--- config.mk ---
export PLATFORM = asap7
export DESIGN_NAME = param_datapath
export DESIGN_NICKNAME = d
export VERILOG_FILES = /design/src/rtl/datapath_pkg.sv /design/src/rtl/datapath_mul_iter.sv /design/src/rtl/param_datapath.sv
export SDC_FILE = /design/constraint.sdc
export NUM_CORES = 1
export LEC_CHECK = 0
export ABC_AREA = 1
export BUFFER_PORTS_ARGS = -buffer_cell BUFx4_ASAP7_75t_R
export CAP_MARGIN = 25
export CORE_MARGIN = 1
export CORE_UTILIZATION = 60
export CORNER = BC
export DETAILED_ROUTE_END_ITERATION = 12
export GPL_TIMING_DRIVEN = 0
export HOLD_SLACK_MARGIN = 12.0
export PLACE_DENSITY_LB_ADDON = 0.2
export SETUP_SLACK_MARGIN = 2.0
export SLEW_MARGIN = 15
export SYNTH_ARGS = -nofsm -noshare
export SYNTH_HDL_FRONTEND = slang
export SYNTH_SLANG_ARGS = --single-unit
--- constraint.sdc ---
# times in ps, capacitances in fF
create_clock -name clk -period 285 [get_ports clk]
set_input_delay 14.25 -clock clk [delete_from_list [all_inputs] [get_ports clk]]
set_output_delay 14.25 -clock clk [all_outputs]
set_load 1 [all_outputs]
--- src/rtl/datapath_pkg.sv ---
// Shared types for the parametrised datapath: operation select codes and FSM states.
// Latency: n/a (types only).
// Backpressure: n/a (types only).
package datapath_pkg;

    // Encodings match the external sel field directly.
    typedef enum logic [1:0] {
        OP_ADD = 2'b00,
        OP_SUB = 2'b01,
        OP_SHL = 2'b10,
        OP_MUL = 2'b11
    } op_e;

    typedef enum logic [1:0] {
        ST_IDLE = 2'b00,
        ST_EXEC = 2'b01,
        ST_DONE = 2'b10
    } state_e;

endpackage

--- src/rtl/datapath_mul_iter.sv ---
// Iterative unsigned shift-add multiplier, one multiplier bit per cycle, LSB first.
// Latency: CW cycles after load; prod is the final product combinationally during the last busy cycle.
// Backpressure: none; load restarts unconditionally, rst aborts and clears.
// Ports: clk/rst, load with mcand/mplier operands, busy while iterating,
// fin on the last iteration, prod = accumulator plus current partial product.
module datapath_mul_iter #(
    parameter int W = 8
) (
    input  logic           clk,
    input  logic           rst,
    input  logic           load,
    input  logic [W/2-1:0] mcand,
    input  logic [W/2-1:0] mplier,
    output logic           busy,
    output logic           fin,
    output logic [W-1:0]   prod
);
    localparam int CW = W / 2;
    localparam logic [CW-1:0] CNT_LAST = CW'(CW - 1);

    logic [W-1:0]  mcand_q;
    logic [W-1:0]  acc_q;
    logic [W-1:0]  pp;
    logic [CW-1:0] mplier_q;
    logic [CW-1:0] cnt_q;
    logic          busy_q;

    assign pp   = mplier_q[0] ? mcand_q : '0;
    // Exposing acc+pp lets the caller capture the product on the same edge
    // that retires the last multiplier bit, saving a cycle.
    assign prod = acc_q + pp;
    assign fin  = (cnt_q == CNT_LAST);
    assign busy = busy_q;

    always_ff @(posedge clk) begin
        if (rst) begin
            mcand_q  <= '0;
            mplier_q <= '0;
            acc_q    <= '0;
            cnt_q    <= '0;
            busy_q   <= 1'b0;
        end else if (load) begin
            mcand_q  <= {{CW{1'b0}}, mcand};
            mplier_q <= mplier;
            acc_q    <= '0;
            cnt_q    <= '0;
            busy_q   <= 1'b1;
        end else if (busy_q) begin
            acc_q    <= prod;
            mcand_q  <= mcand_q << 1;
            mplier_q <= mplier_q >> 1;
            if (fin) begin
                busy_q <= 1'b0;
                cnt_q  <= '0;
            end else begin
                cnt_q  <= cnt_q + CW'(1);
            end
        end
    end

endmodule

--- src/rtl/param_datapath.sv ---
// Multi-cycle datapath: add/sub/shift-left in one execute cycle, multiply over W/2 cycles.
// Latency: done 1 cycle after accept for ALU ops, CW cycles for multiply; one-cycle done pulse.
// Backpressure: ready high only in IDLE; start while not ready is dropped, never queued.
// Ports: clk, rst (sync, active-high), start/sel/a/b/c/d request, ready, done, result, ovf.
// Build option PARAM_DATAPATH_SAT_EN: saturate add/shift to all ones and sub to zero on ovf.
module param_datapath
    import datapath_pkg::*;
#(
    parameter  int W  = 8,
    localparam int CW = W / 2
) (
    input  logic          clk,
    input  logic          rst,
    input  logic          start,
    input  logic [1:0]    sel,
    input  logic [W-1:0]  a,
    input  logic [W-1:0]  b,
    input  logic [CW-1:0] c,
    input  logic [CW-1:0] d,
    output logic          ready,
    output logic          done,
    output logic [W-1:0]  result,
    output logic          ovf
);
    state_e        state_q, state_d;
    op_e           op_q;
    logic [W-1:0]  a_q, b_q;
    logic [CW-1:0] d_q;
    logic          accept;
    logic          exec_fin;
    logic          mul_busy, mul_fin;
    logic [W-1:0]  mul_prod;
    logic [W-1:0]  alu_res;
    logic          alu_ovf;
    logic [W:0]    sum_w;
    logic [2*W-1:0] shl_w;
    logic [31:0]   shamt;

    assign accept = start && (state_q == ST_IDLE);

    datapath_mul_iter #(.W(W)) u_mul (
        .clk    (clk),
        .rst    (rst),
        .load   (accept && (sel == OP_MUL)),
        .mcand  (c),
        .mplier (d),
        .busy   (mul_busy),
        .fin    (mul_fin),
        .prod   (mul_prod)
    );

    // Operands are captured on acceptance so later input changes cannot
    // disturb an in-flight operation.
    always_ff @(posedge clk) begin
        if (rst) begin
            op_q <= OP_ADD;
            a_q  <= '0;
            b_q  <= '0;
            d_q  <= '0;
        end else if (accept) begin
            op_q <= op_e'(sel);
            a_q  <= a;
            b_q  <= b;
            d_q  <= d;
        end
    end

    always_comb begin
        sum_w   = {1'b0, a_q} + {1'b0, b_q};
        shamt   = 32'(d_q) % 32'(W);
        // Double-width shift: the upper half holds whatever fell off the top.
        shl_w   = {{W{1'b0}}, a_q} << shamt;
        alu_res = '0;
        alu_ovf = 1'b0;
        case (op_q)
            OP_ADD: begin
                alu_res = sum_w[W-1:0];
                alu_ovf = sum_w[W];
            end
            OP_SUB: begin
                alu_res = a_q - b_q;
                alu_ovf = (a_q < b_q);
            end
            OP_SHL: begin
                alu_res = shl_w[W-1:0];
                alu_ovf = |shl_w[2*W-1:W];
            end
            default: begin
                alu_res = mul_prod;
                alu_ovf = 1'b0;
            end
        endcase
`ifdef PARAM_DATAPATH_SAT_EN
        if (alu_ovf) begin
            alu_res = (op_q == OP_SUB) ? '0 : '1;
        end
`endif
    end

    assign exec_fin = (state_q == ST_EXEC) &&
                      ((op_q != OP_MUL) || (mul_busy && mul_fin));

    always_ff @(posedge clk) begin
        if (rst) begin
            result <= '0;
            ovf    <= 1'b0;
        end else if (exec_fin) begin
            result <= alu_res;
            ovf    <= alu_ovf;
        end
    end

    // FSM: state register
    always_ff @(posedge clk) begin
        if (rst) state_q <= ST_IDLE;
        else     state_q <= state_d;
    end

    // FSM: next state
    always_comb begin
        state_d = state_q;
        case (state_q)
            ST_IDLE: if (start)    state_d = ST_EXEC;
            ST_EXEC: if (exec_fin) state_d = ST_DONE;
            ST_DONE:               state_d = ST_IDLE;
            default:               state_d = ST_IDLE;
        endcase
    end

    // FSM: outputs
    always_comb begin
        ready = (state_q == ST_IDLE);
        done  = (state_q == ST_DONE);
    end

endmodule

==> key figures, run 1 <==
Timing
  – Period utilization: 90.9%
  – Slew @ Worst Pin: 74.9 ps
  – Relative slew slack: 76.6%
  – Hold Fails Final Rpt: 0
  – Fmax: 3.86 GHz
  – RSZ-0062 raised after global routing: no
  – Clock Skew: 3.66 ps
  – Final max-slew violation count: 0
  – Setup-failing EPs final: 0
  – Setup slack after layout: 26.0 ps
  – Setup TNS: 0 ps
  – Worst Hold Slack: 12.9 ps
  – Period minus WS final: 259 ps

Synth
  – Top-count cell post-synth: NOR2x1
  – Post-synth top area share: 27.5%
  – Top post-synthesis cells by area: DFFHQNx1, OA21x2, NOR2x1
  – Synthesized cell area: 60.3 µm²
  – Syn_area_per_cell: 0.117 µm²
  – Distinct cell type count after synthesis: 33
  – Top_reg_cell synth: DFFHQNx1
  – Biggest area consumer among synthesized cells: DFFHQNx1
  – Asr flop ratio synth: 0%
  – Most instantiated cells after synthesis: NOR2x1, INVx1, OA21x2
  – Register bit count reported by yosys: 57
  – Synth Instances: 517
  – Syn_nets: 550
  – Synth warn: 1
  – Sequential fraction of the synthesis area: 27.5%

Pwr
  – Worst VDD drop: 4.63 mV
  – Cell Pwr Density: 12100 nW/µm²
  – Comb pwr share: 35.9%
  – Sw Ratio: 33.4%
  – Total chip power: 0.000892 W
  – Cell leakage power: 47.3 nW
  – Power Internal: 0.000594 W
  – Switching power: 0.000298 W
  – Power share of the clock group: 25.4%
  – Flop pwr share: 38.6%

Cells and area
  – Final net count: 678
  – Share of layout cells above drive strength 1: 42.2%
  – Number of diodes: 0
  – Area Overhead vs Synth: 22.0%
  – Final Instance Area: 73.6 µm²

Placement
  – Final GP Congestion: 0.559
  – HPWL after DPL: 898 µm
  – PortBufs: 38
  – Area after DPL: 66.3 µm²
  – Post-Place Setup Slack: 25.5 ps

Setup path
  – CP Class: reg2reg
  – Worst Path Required: 322 ps
  – CP max-delay cell: DFFHQNx1
  – R2r endpoint: result[5]$_SDFFE_PP0P_
  – CP peak stage delay: 41 ps
  – R2R Setup Slk: 26 ps
  – Worst setup startpoint: u_mul.mplier_q[0]$_SDFFE_PP0P_
  – Cell-by-cell trace of the critical path: BUFx6f, NOR2x1, NAND2x1, FAx1, FAx1, INVx1, MAJx2, AOI21x1, XOR2x1, NAND2x1, NAND2x1, NOR2x1, AOI21x1
  – Critical path arrival: 296 ps
  – CP Capture Type: flop
  – CP Capture Point: result[5]$_SDFFE_PP0P_
  – Crit path top cell by count: NAND2x1
  – Critical-path maximum fanout: 10
  – Worst-case reg-to-reg path depth: 13
  – RR Startpoint: u_mul.mplier_q[0]$_SDFFE_PP0P_
  – CP Launch Type: flop

Clocking
  – Worst-path clk slew: 23 ps
  – Htree depth: 3
  – # clock sinks: 57
  – Root Driver: BUFx2
  – Worst-case clock buffer depth: 2
  – CTS-repair resized insts: 0
  – TritonCTS clock tree: done
  – Clk Latency, worst-skew pair: 46 ps
  – Cts bufs inserted: 9

Die
  – Die Ht: 12.0 µm
  – FP Rows: 36
  – Die area: 145 µm²
  – Die width: 12.0 µm
  – Io pins: 40
  – Initial core utilization: 62.1%
  – CORE AREA: 97.1 µm²

Outcome
  – Status: finished, final reports clean

Detailed routing
  – Via count: 4703
  – Max layer used: M5
  – M4 WL post-DR: 101 µm
  – Antenna-violating nets left: 0
  – Routed WL per cell: 1.64 µm
  – M3 Wirelength: 574 µm
  – Remaining DRCs: 0
  – Initial DRC count: 120
  – DR vias/cell: 6.51
  – DRT M2 WL: 475 µm
  – WL final: 1.19 mm
  – First-pass DRT Iterations: 4

Global route
  – First-pass GRT wire length: 1.98 mm
  – Grt ovf: 0
  – Vias in the first global route: 4426
  – Tot GR Track Use: 10.3%
  – Largest net degree at the start of global routing: 11

Min path
  – HP Class: in2reg

Job
  – MaxCap Viol Count: 0
[layout make-up]
class / instances / area [µm²]
buffer: 19 / 1.69
tap: 72 / 2.10
multi-input combinational: 371 / 38.9
inverter: 70 / 3.16
sequential: 57 / 16.6
clock inverter: 1 / 0.0729
clock buffer: 15 / 1.46
timing repair buffer: 117 / 9.64
fill: 500 / 23.5
[registers in the layout, summed over array words and instances (netlist names)]
register and flops:
a_q 8, b_q 8, state_q 2, u_mul.acc_q 8
u_mul.cnt_q 4, u_mul.busy 1, op_q 2, result 8
ovf 1, u_mul.mcand_q 8, d_q 3, u_mul.mplier_q 4
[per-layer routing]
metal,up-vias,global-route usage (%)
M1,1919,-
M2,2532,23.8
M3,222,20.6
M4,30,2.55
M5,0,3.31
M6,0,0
M7,-,0
[critical path, delay by kind of cell (launching register included)]
kind | cells | cell delay (ps)
adder cells (fa/ha/maj) | 3 | 72
buffers and inverters | 2 | 35
AO/OA/AOI/OAI | 2 | 24
flip-flops | 1 | 41
AND/OR/NAND/NOR | 5 | 55
XOR/XNOR | 1 | 21
[kinds of logic (layout without fill, tap and decap cells)]
logic type | count (synthesis) | after routing | share of synthesized area [%]
compound gates | 173 | 173 | 30.7
simple gates | 165 | 165 | 24.8
buf+inv | 89 | 222 | 8.05
xor+xnor | 25 | 25 | 6.72
flops | 57 | 57 | 27.5
fa+ha+maj | 8 | 8 | 2.22
[power by group through the flow]
| stage | Clock [W] | Sequential (W) | Combinational [W] |
|---|---|---|---|
| global placement | 0 | 0.000356 | 0.000290 |
| finish | 0.000227 | 0.000345 | 0.000321 |
| global route | 0.000237 | 0.000346 | 0.000334 |
| CTS | 0.000227 | 0.000345 | 0.000319 |
| detailed placement | 0 | 0.000356 | 0.000292 |
| floorplan | 0 | 0.000354 | 0.000249 |
[worst min-delay path by stage]
| stage | start | endpoint | slack [ps] | depth (start not counted) |
|---|---|---|---|---|
| finish | d[2] | u_mul.mplier_q[2]$_SDFFE_PP0P_ | 13 | 5 |
| floorplan | a[4] | a_q[4]$_SDFFE_PP0P_ | 20 | 1 |
| detailed placement | rst | state_q[1]$_SDFFE_PP0P_ | 37 | 2 |
| CTS | d[2] | u_mul.mplier_q[2]$_SDFFE_PP0P_ | 12 | 5 |
| global route | d[2] | u_mul.mplier_q[2]$_SDFFE_PP0P_ | 12 | 5 |
| global placement | rst | state_q[1]$_SDFFE_PP0P_ | 36 | 2 |
[stage by stage]
| step | utilization (%) | std cells |
|---|---|---|
| 6_report | 75.8 | 722 |
| 5_1_grt | 75.8 | 722 |
| 4_1_cts | 75.7 | 720 |
| 3_5_place_dp | 68.3 | 627 |
| 3_3_place_gp | 68.3 | 627 |
| 2_1_floorplan | - | 517 |
[placed cells by master, fill, tap and decap left out, types with 5 or more instances in the layout]
cell type | Yosys | layout
OAI21x1 | 24 | 24
AND3x1 | 10 | 10
BUFx4 | 0 | 38
BUFx2 | 12 | 103
DFFHQNx1 | 57 | 57
AO21x1 | 37 | 37
OA21x2 | 63 | 63
NOR2x2 | 5 | 5
AOI21x1 | 38 | 38
INVx2 | 5 | 5
AND2x2 | 21 | 21
NAND2x1 | 58 | 58
NOR2x1 | 65 | 65
XOR2x2 | 20 | 20
INVx1 | 64 | 64
[timing repair]
| action | 4_1_cts | 5_1_grt |
|---|---|---|
| hold endpoints to repair | 36 | 3 |
| setup buffers | 0 | 0 |
| hold buffers | 77 | 2 |
Power figures use the tool's default switching activity.
==> inputs of run 2 (changes only) <==
--- a/config.mk
+++ b/config.mk
@@ -19,4 +19,6 @@
 export SLEW_MARGIN = 15
 export SYNTH_ARGS = -nofsm -noshare
 export SYNTH_HDL_FRONTEND = slang
+export SYNTH_HIERARCHICAL = 1
+export SYNTH_MINIMUM_KEEP_SIZE = 0
 export SYNTH_SLANG_ARGS = --single-unit
==> key figures, run 2 <==
Min path
  – Hold Crit Start: a[6]
  – Hold path depth: 5
  – Hold Path End: a_q[6]$_SDFFE_PP0P_
  – HP Class: in2reg

Setup path
  – CP Capture Type: flop
  – Worst-case reg-to-reg path depth: 14
  – Critical path arrival: 309 ps
  – RR Startpoint: u_mul/mplier_q[0]$_SDFFE_PP0P_
  – Critical-path maximum fanout: 10
  – R2R Setup Slk: 16 ps
  – R2r endpoint: result[6]$_SDFFE_PP0P_
  – CP Launch Type: flop
  – CP Class: reg2reg
  – Worst Path Required: 324 ps

Synth
  – Synthesized cell area: 64.1 µm²
  – Sequential fraction of the synthesis area: 25.9%
  – Syn_area_per_cell: 0.119 µm²
  – Biggest area consumer among synthesized cells: DFFHQNx1
  – Most instantiated cells after synthesis: INVx1, OA21x2, DFFHQNx1, NOR2x1, AOI21x1
  – Asr flop ratio synth: 0%
  – Synth Instances: 539
  – Top_reg_cell synth: DFFHQNx1
  – Register bit count reported by yosys: 57
  – Syn_nets: 572
  – Distinct cell type count after synthesis: 37
  – Top-count cell post-synth: INVx1
  – Top post-synthesis cells by area: DFFHQNx1, OA21x2, AOI21x1
  – Post-synth top area share: 25.9%
  – Synth warn: 33

Detailed routing
  – Remaining DRCs: 0
  – WL final: 1.30 mm
  – Antenna-violating nets left: 0
  – Routed WL per cell: 1.75 µm
  – Initial DRC count: 54
  – DR vias/cell: 6.55
  – Via count: 4882
  – First-pass DRT Iterations: 3

Global route
  – M3 Use GR: 22.9%
  – Largest net degree at the start of global routing: 12
  – Grt M2 use: 25.1%
  – Grt ovf: 0
  – Vias in the first global route: 4759
  – Layer with the highest usage: M2
  – First-pass GRT wire length: 2.16 mm
  – Tot GR Track Use: 11.0%
  – GR Layer Usage M4: 2.83%

Timing
  – Slew @ Worst Pin: 51.9 ps
  – Period utilization: 94.5%
  – Setup-failing EPs final: 0
  – Setup TNS: 0 ps
  – Final max-slew violation count: 0
  – Relative slew slack: 83.8%
  – Period minus WS final: 269 ps
  – Fmax: 3.71 GHz
  – Clock Skew: 4.12 ps
  – Hold Fails Final Rpt: 0
  – Setup slack after layout: 15.5 ps
  – RSZ-0062 raised after global routing: no

Clocking
  – Clk Latency, worst-skew pair: 47 ps
  – Postcts setup bufs: 0
  – TritonCTS clock tree: done
  – Root Driver: BUFx2
  – Post-CTS Hold Fix Bufs: 76
  – Htree depth: 3
  – Worst-case clock buffer depth: 2
  – Cts bufs inserted: 9
  – # clock sinks: 57
  – CTS-repair resized insts: 0
  – Worst-path clk slew: 24 ps

Outcome
  – Status: finished, final reports clean

Cells and area
  – Final net count: 699
  – Number of diodes: 0
  – Most frequent cells in the layout: BUFx2, INVx1, OA21x2
  – Commonest non-fill, non-tap cell in the layout: BUFx2
  – Share of layout cells above drive strength 1: 42.9%
  – Area Overhead vs Synth: 21.7%
  – Fillers: 498

Pwr
  – Cell Pwr Density: 13900 nW/µm²
  – Switching power: 0.000379 W
  – Power share of the clock group: 28.2%
  – Comb pwr share: 38.4%
  – Flop pwr share: 33.4%
  – Sw Ratio: 34.9%
  – Cell leakage power: 50.4 nW
  – Power Internal: 0.000706 W
  – Worst VDD drop: 8.34 mV

Placement
  – Final GP Congestion: 0.572
  – PortBufs: 39
  – HPWL after DPL: 996 µm
  – Post-Place Setup Slack: 17.1 ps

Die
  – Die area: 152 µm²
  – FP Rows: 37
  – Io pins: 40
  – Initial core utilization: 62.5%
  – Die width: 12.3 µm
  – Die Ht: 12.3 µm
  – CORE AREA: 102 µm²

Job
  – MaxCap Viol Count: 0
run 2: cell count changes in the layout (fill, tap and decap cells not counted), sizes merged, moves of 4 or more:
cell	delta
OR2	+4
AO21	-12
OAI21	+16
NAND2	-15
NAND3	+5
AOI211	+6
AND2	-7
XNOR2	+4
AOI21	+7
XOR2	-5
NOR2	-7
INV	+21
run 2: cell type report:
class	instances	area [µm²]	share of cell area [%]
buffer	24	2.68	3.44
clock buffer	13	1.88	2.41
clock inverter	3	0.277	0.355
inverter	89	4.20	5.38
multi-input combinational	369	40.6	52.0
sequential	57	16.6	21.3
tap	74	2.16	2.77
timing repair buffer	116	9.59	12.3
run 2: power groups by stage:
| stage | sequential, W | clock [W] | combinational (W) |
|---|---|---|---|
| after floorplan | 0.000371 | 0 | 0.000330 |
| after global placement | 0.000374 | 0 | 0.000381 |
| after detailed placement | 0.000374 | 0 | 0.000386 |
| after CTS | 0.000362 | 0.000306 | 0.000414 |
| after global routing | 0.000364 | 0.000317 | 0.000434 |
| final | 0.000362 | 0.000306 | 0.000417 |
run 2: metal layers:
layer	vias up	wire (µm)
M5	0	25
M4	30	125
M7	-	0
M6	0	0
M2	2597	494
M1	1987	-
M3	268	659
run 2: how the worst max path moves through the flow:
stage | start | end | slack, ps | cells after the start
4_1_cts | u_mul/mplier_q[0]$_SDFFE_PP0P_ | result[6]$_SDFFE_PP0P_ | 18 | 14
2_1_floorplan | u_mul/mplier_q[0]$_SDFFE_PP0P_ | result[6]$_SDFFE_PP0P_ | 39 | 14
5_1_grt | u_mul/mplier_q[0]$_SDFFE_PP0P_ | result[6]$_SDFFE_PP0P_ | 4 | 14
6_report | u_mul/mplier_q[0]$_SDFFE_PP0P_ | result[6]$_SDFFE_PP0P_ | 16 | 14
3_3_place_gp | u_mul/mplier_q[0]$_SDFFE_PP0P_ | result[6]$_SDFFE_PP0P_ | 22 | 14
3_5_place_dp | u_mul/mplier_q[0]$_SDFFE_PP0P_ | result[6]$_SDFFE_PP0P_ | 17 | 14
run 2: cell families (layout without fill, tap and decap cells):
family | after synthesis | count (layout) | share of synthesized area [%]
buf+inv | 113 | 245 | 10.7
xor+xnor | 24 | 24 | 6.12
compound gates | 195 | 195 | 34.0
simple gates | 145 | 145 | 21.8
flops | 57 | 57 | 25.9
fa+ha+maj | 5 | 5 | 1.48
run 2: critical path, stage by stage, from the launching register on:
cell and delay, ps:
DFFHQNx1 54, BUFx12f 21, NOR2x1 12, INVx1 13
FAx1 23, NAND3x1 26, NOR2x1 12, NAND2x1 10
NAND2x1 10, XNOR2x1 19, INVx1 11, AOI21x1 11
NAND3x1 17, AOI21x1 11, AOI21x1 9
run 2: metrics by stage:
step                cell area (µm²)  std cells  hold slack (ps)  total power, W  util, %
finish                         78.0        745             20.6         0.00109     76.1
CTS                            77.9        744             12.5         0.00108     76.0
global placement               70.2        652             32.4        0.000755     68.5
floorplan                      64.1        539             9.51        0.000701        -
detailed placement             70.2        652             32.6        0.000760     68.5
global route                   78.0        745             17.7         0.00111     76.1
==> inputs of run 3 (changes only) <==
--- a/config.mk
+++ b/config.mk
@@ -11,10 +11,11 @@
 export CORE_MARGIN = 1
 export CORE_UTILIZATION = 60
 export CORNER = BC
+export CTS_BUF_LIST = BUFx16f_ASAP7_75t_R
 export DETAILED_ROUTE_END_ITERATION = 12
 export GPL_TIMING_DRIVEN = 0
 export HOLD_SLACK_MARGIN = 12.0
-export PLACE_DENSITY_LB_ADDON = 0.2
+export PLACE_DENSITY = 0.82
 export SETUP_SLACK_MARGIN = 2.0
 export SLEW_MARGIN = 15
 export SYNTH_ARGS = -nofsm -noshare
==> key figures, run 3 (synthesized netlist as in run 2, its figures left out) <==
Placement
  – Final GP Congestion: 0.603
  – Area after DPL: 70.2 µm²
  – DP Cell Count: 652
  – PortBufs: 39
  – Post-Place Setup Slack: 21.6 ps
  – HPWL after DPL: 983 µm

Cells and area
  – Fillers: 507
  – Final net count: 670
  – Area Overhead vs Synth: 20.8%
  – Fin cells: 716
  – Share of layout cells above drive strength 1: 40.3%
  – Final Instance Area: 77.4 µm²
  – Number of diodes: 0
  – Final core occ: 75.5%
  – Commonest non-fill, non-tap cell in the layout: INVx1
  – Most frequent cells in the layout: INVx1, OA21x2, BUFx2

Timing
  – Period utilization: 93.1%
  – Relative slew slack: 82.5%
  – Fmax: 3.77 GHz
  – Slew @ Worst Pin: 55.9 ps
  – Setup TNS: 0 ps
  – Hold Fails Final Rpt: 0
  – RSZ-0062 raised after global routing: no
  – Period minus WS final: 265 ps
  – Setup slack after layout: 19.6 ps
  – Final max-slew violation count: 0
  – Setup-failing EPs final: 0
  – Clock Skew: 4.70 ps

Setup path
  – CP Class: reg2reg
  – CP Launch Type: flop
  – Worst Path Required: 311 ps
  – R2R Setup Slk: 20 ps
  – Critical-path maximum fanout: 10
  – Critical path arrival: 291 ps
  – CP Capture Type: flop

Detailed routing
  – WL final: 1.28 mm
  – Remaining DRCs: 0
  – DRT M2 WL: 492 µm
  – Routed WL per cell: 1.79 µm
  – Antenna-violating nets left: 0
  – M4 WL post-DR: 130 µm
  – First-pass DRT Iterations: 4
  – M3 Wirelength: 628 µm
  – Via count: 4844
  – DR vias/cell: 6.77
  – Initial DRC count: 138

Global route
  – Vias in the first global route: 4549
  – Largest net degree at the start of global routing: 12
  – Tot GR Track Use: 10.9%
  – First-pass GRT wire length: 2.12 mm
  – Grt ovf: 0

Clocking
  – CTS-repair resized insts: 0
  – Cts bufs inserted: 9
  – Worst-case clock buffer depth: 2
  – # clock sinks: 57
  – Htree depth: 3
  – TritonCTS clock tree: done
  – Clk Latency, worst-skew pair: 39 ps
  – Worst-path clk slew: 8 ps
  – Root Driver: BUFx16f
  – Postcts setup bufs: 0

Die
  – Die width: 12.3 µm
  – CORE AREA: 102 µm²
  – Io pins: 40
  – Die Ht: 12.3 µm
  – Die area: 152 µm²
  – FP Rows: 37
  – Initial core utilization: 62.5%

Pwr
  – Worst VDD drop: 5.86 mV
  – Cell Pwr Density: 16300 nW/µm²
  – Cell leakage power: 50.8 nW

Outcome
  – Status: finished, final reports clean

Min path
  – HP Class: in2reg

Job
  – MaxCap Viol Count: 0
-- run 3: changes by cell type in the layout (fill, tap and decap cells not counted) --
cell,before,now
INVx5,2,1
INVx6,0,1
INVx3,5,6
BUFx4f,4,3
BUFx2,98,60
INVx2,10,12
BUFx12,1,0
BUFx24,2,0
BUFx16f,0,10
-- run 3: final timing paths --
kind / cells after the start / start / endpoint
max: 14 / u_mul/mplier_q[0]$_SDFFE_PP0P_ / result[6]$_SDFFE_PP0P_
min: 4 / c[2] / u_mul/mcand_q[2]$_SDFFE_PP0P_
max reg2reg: 14 / u_mul/mplier_q[0]$_SDFFE_PP0P_ / result[6]$_SDFFE_PP0P_
min reg2reg: 1 / u_mul/cnt_q[1]$_SDFFE_PP0P_ / u_mul/cnt_q[1]$_SDFFE_PP0P_
-- run 3: metal layers --
layer / part of all wire, % / vias up / track usage [%]
M2: 38 / 2594 / 24.5
M6: 0 / 0 / 0
M1: - / 1930 / -
M4: 10 / 35 / 2.88
M5: 2.6 / 0 / 3.20
M7: 0 / - / 0
M3: 49 / 285 / 22.4
-- run 3: area by class of cell --
cell class              count  area, µm²  share of cell area [%]
clock inverters             6      0.481                   0.622
flip-flops and latches     57       16.6                    21.5
well taps                  74       2.16                    2.79
clock buffers              10       3.21                    4.14
repair buffers             87       7.48                    9.66
multi-input cells         369       40.6                    52.4
plain buffers              24       2.68                    3.47
inverters                  89       4.20                    5.42
-- run 3: critical path, cell delays in order, from the launching register on --
cell and delay, ps:
DFFHQNx1 50, BUFx12f 21, NOR2x1 12, INVx1 12, FAx1 22, NAND3x1 25, NOR2x1 11, NAND2x1 10
NAND2x1 10, XNOR2x1 20, INVx1 11, AOI21x1 10, NAND3x1 16, AOI21x1 11, AOI21x1 8
-- run 3: repair_timing --
item / in CTS / in global routing
hold buffers: 48 / 0
hold endpoints to repair: 30 / 0
setup endpoints to repair: 0 / 0
-- run 3: power by group --
group | total, W | switching [W] | leakage [nW] | internal, W
sequential | 0.000367 | 0.0000251 | 9.27 | 0.000342
clock | 0.000493 | 0.000164 | 3.60 | 0.000329
combinational | 0.000404 | 0.000220 | 37.9 | 0.000184
-- run 3: metrics by stage --
stage	total power, W	hold WS (ps)
floorplan	0.000701	9.51
global placement	0.000755	33.7
detailed placement	0.000759	34.5
CTS	0.00126	12.4
global route	0.00129	12.3
finish	0.00126	13.3
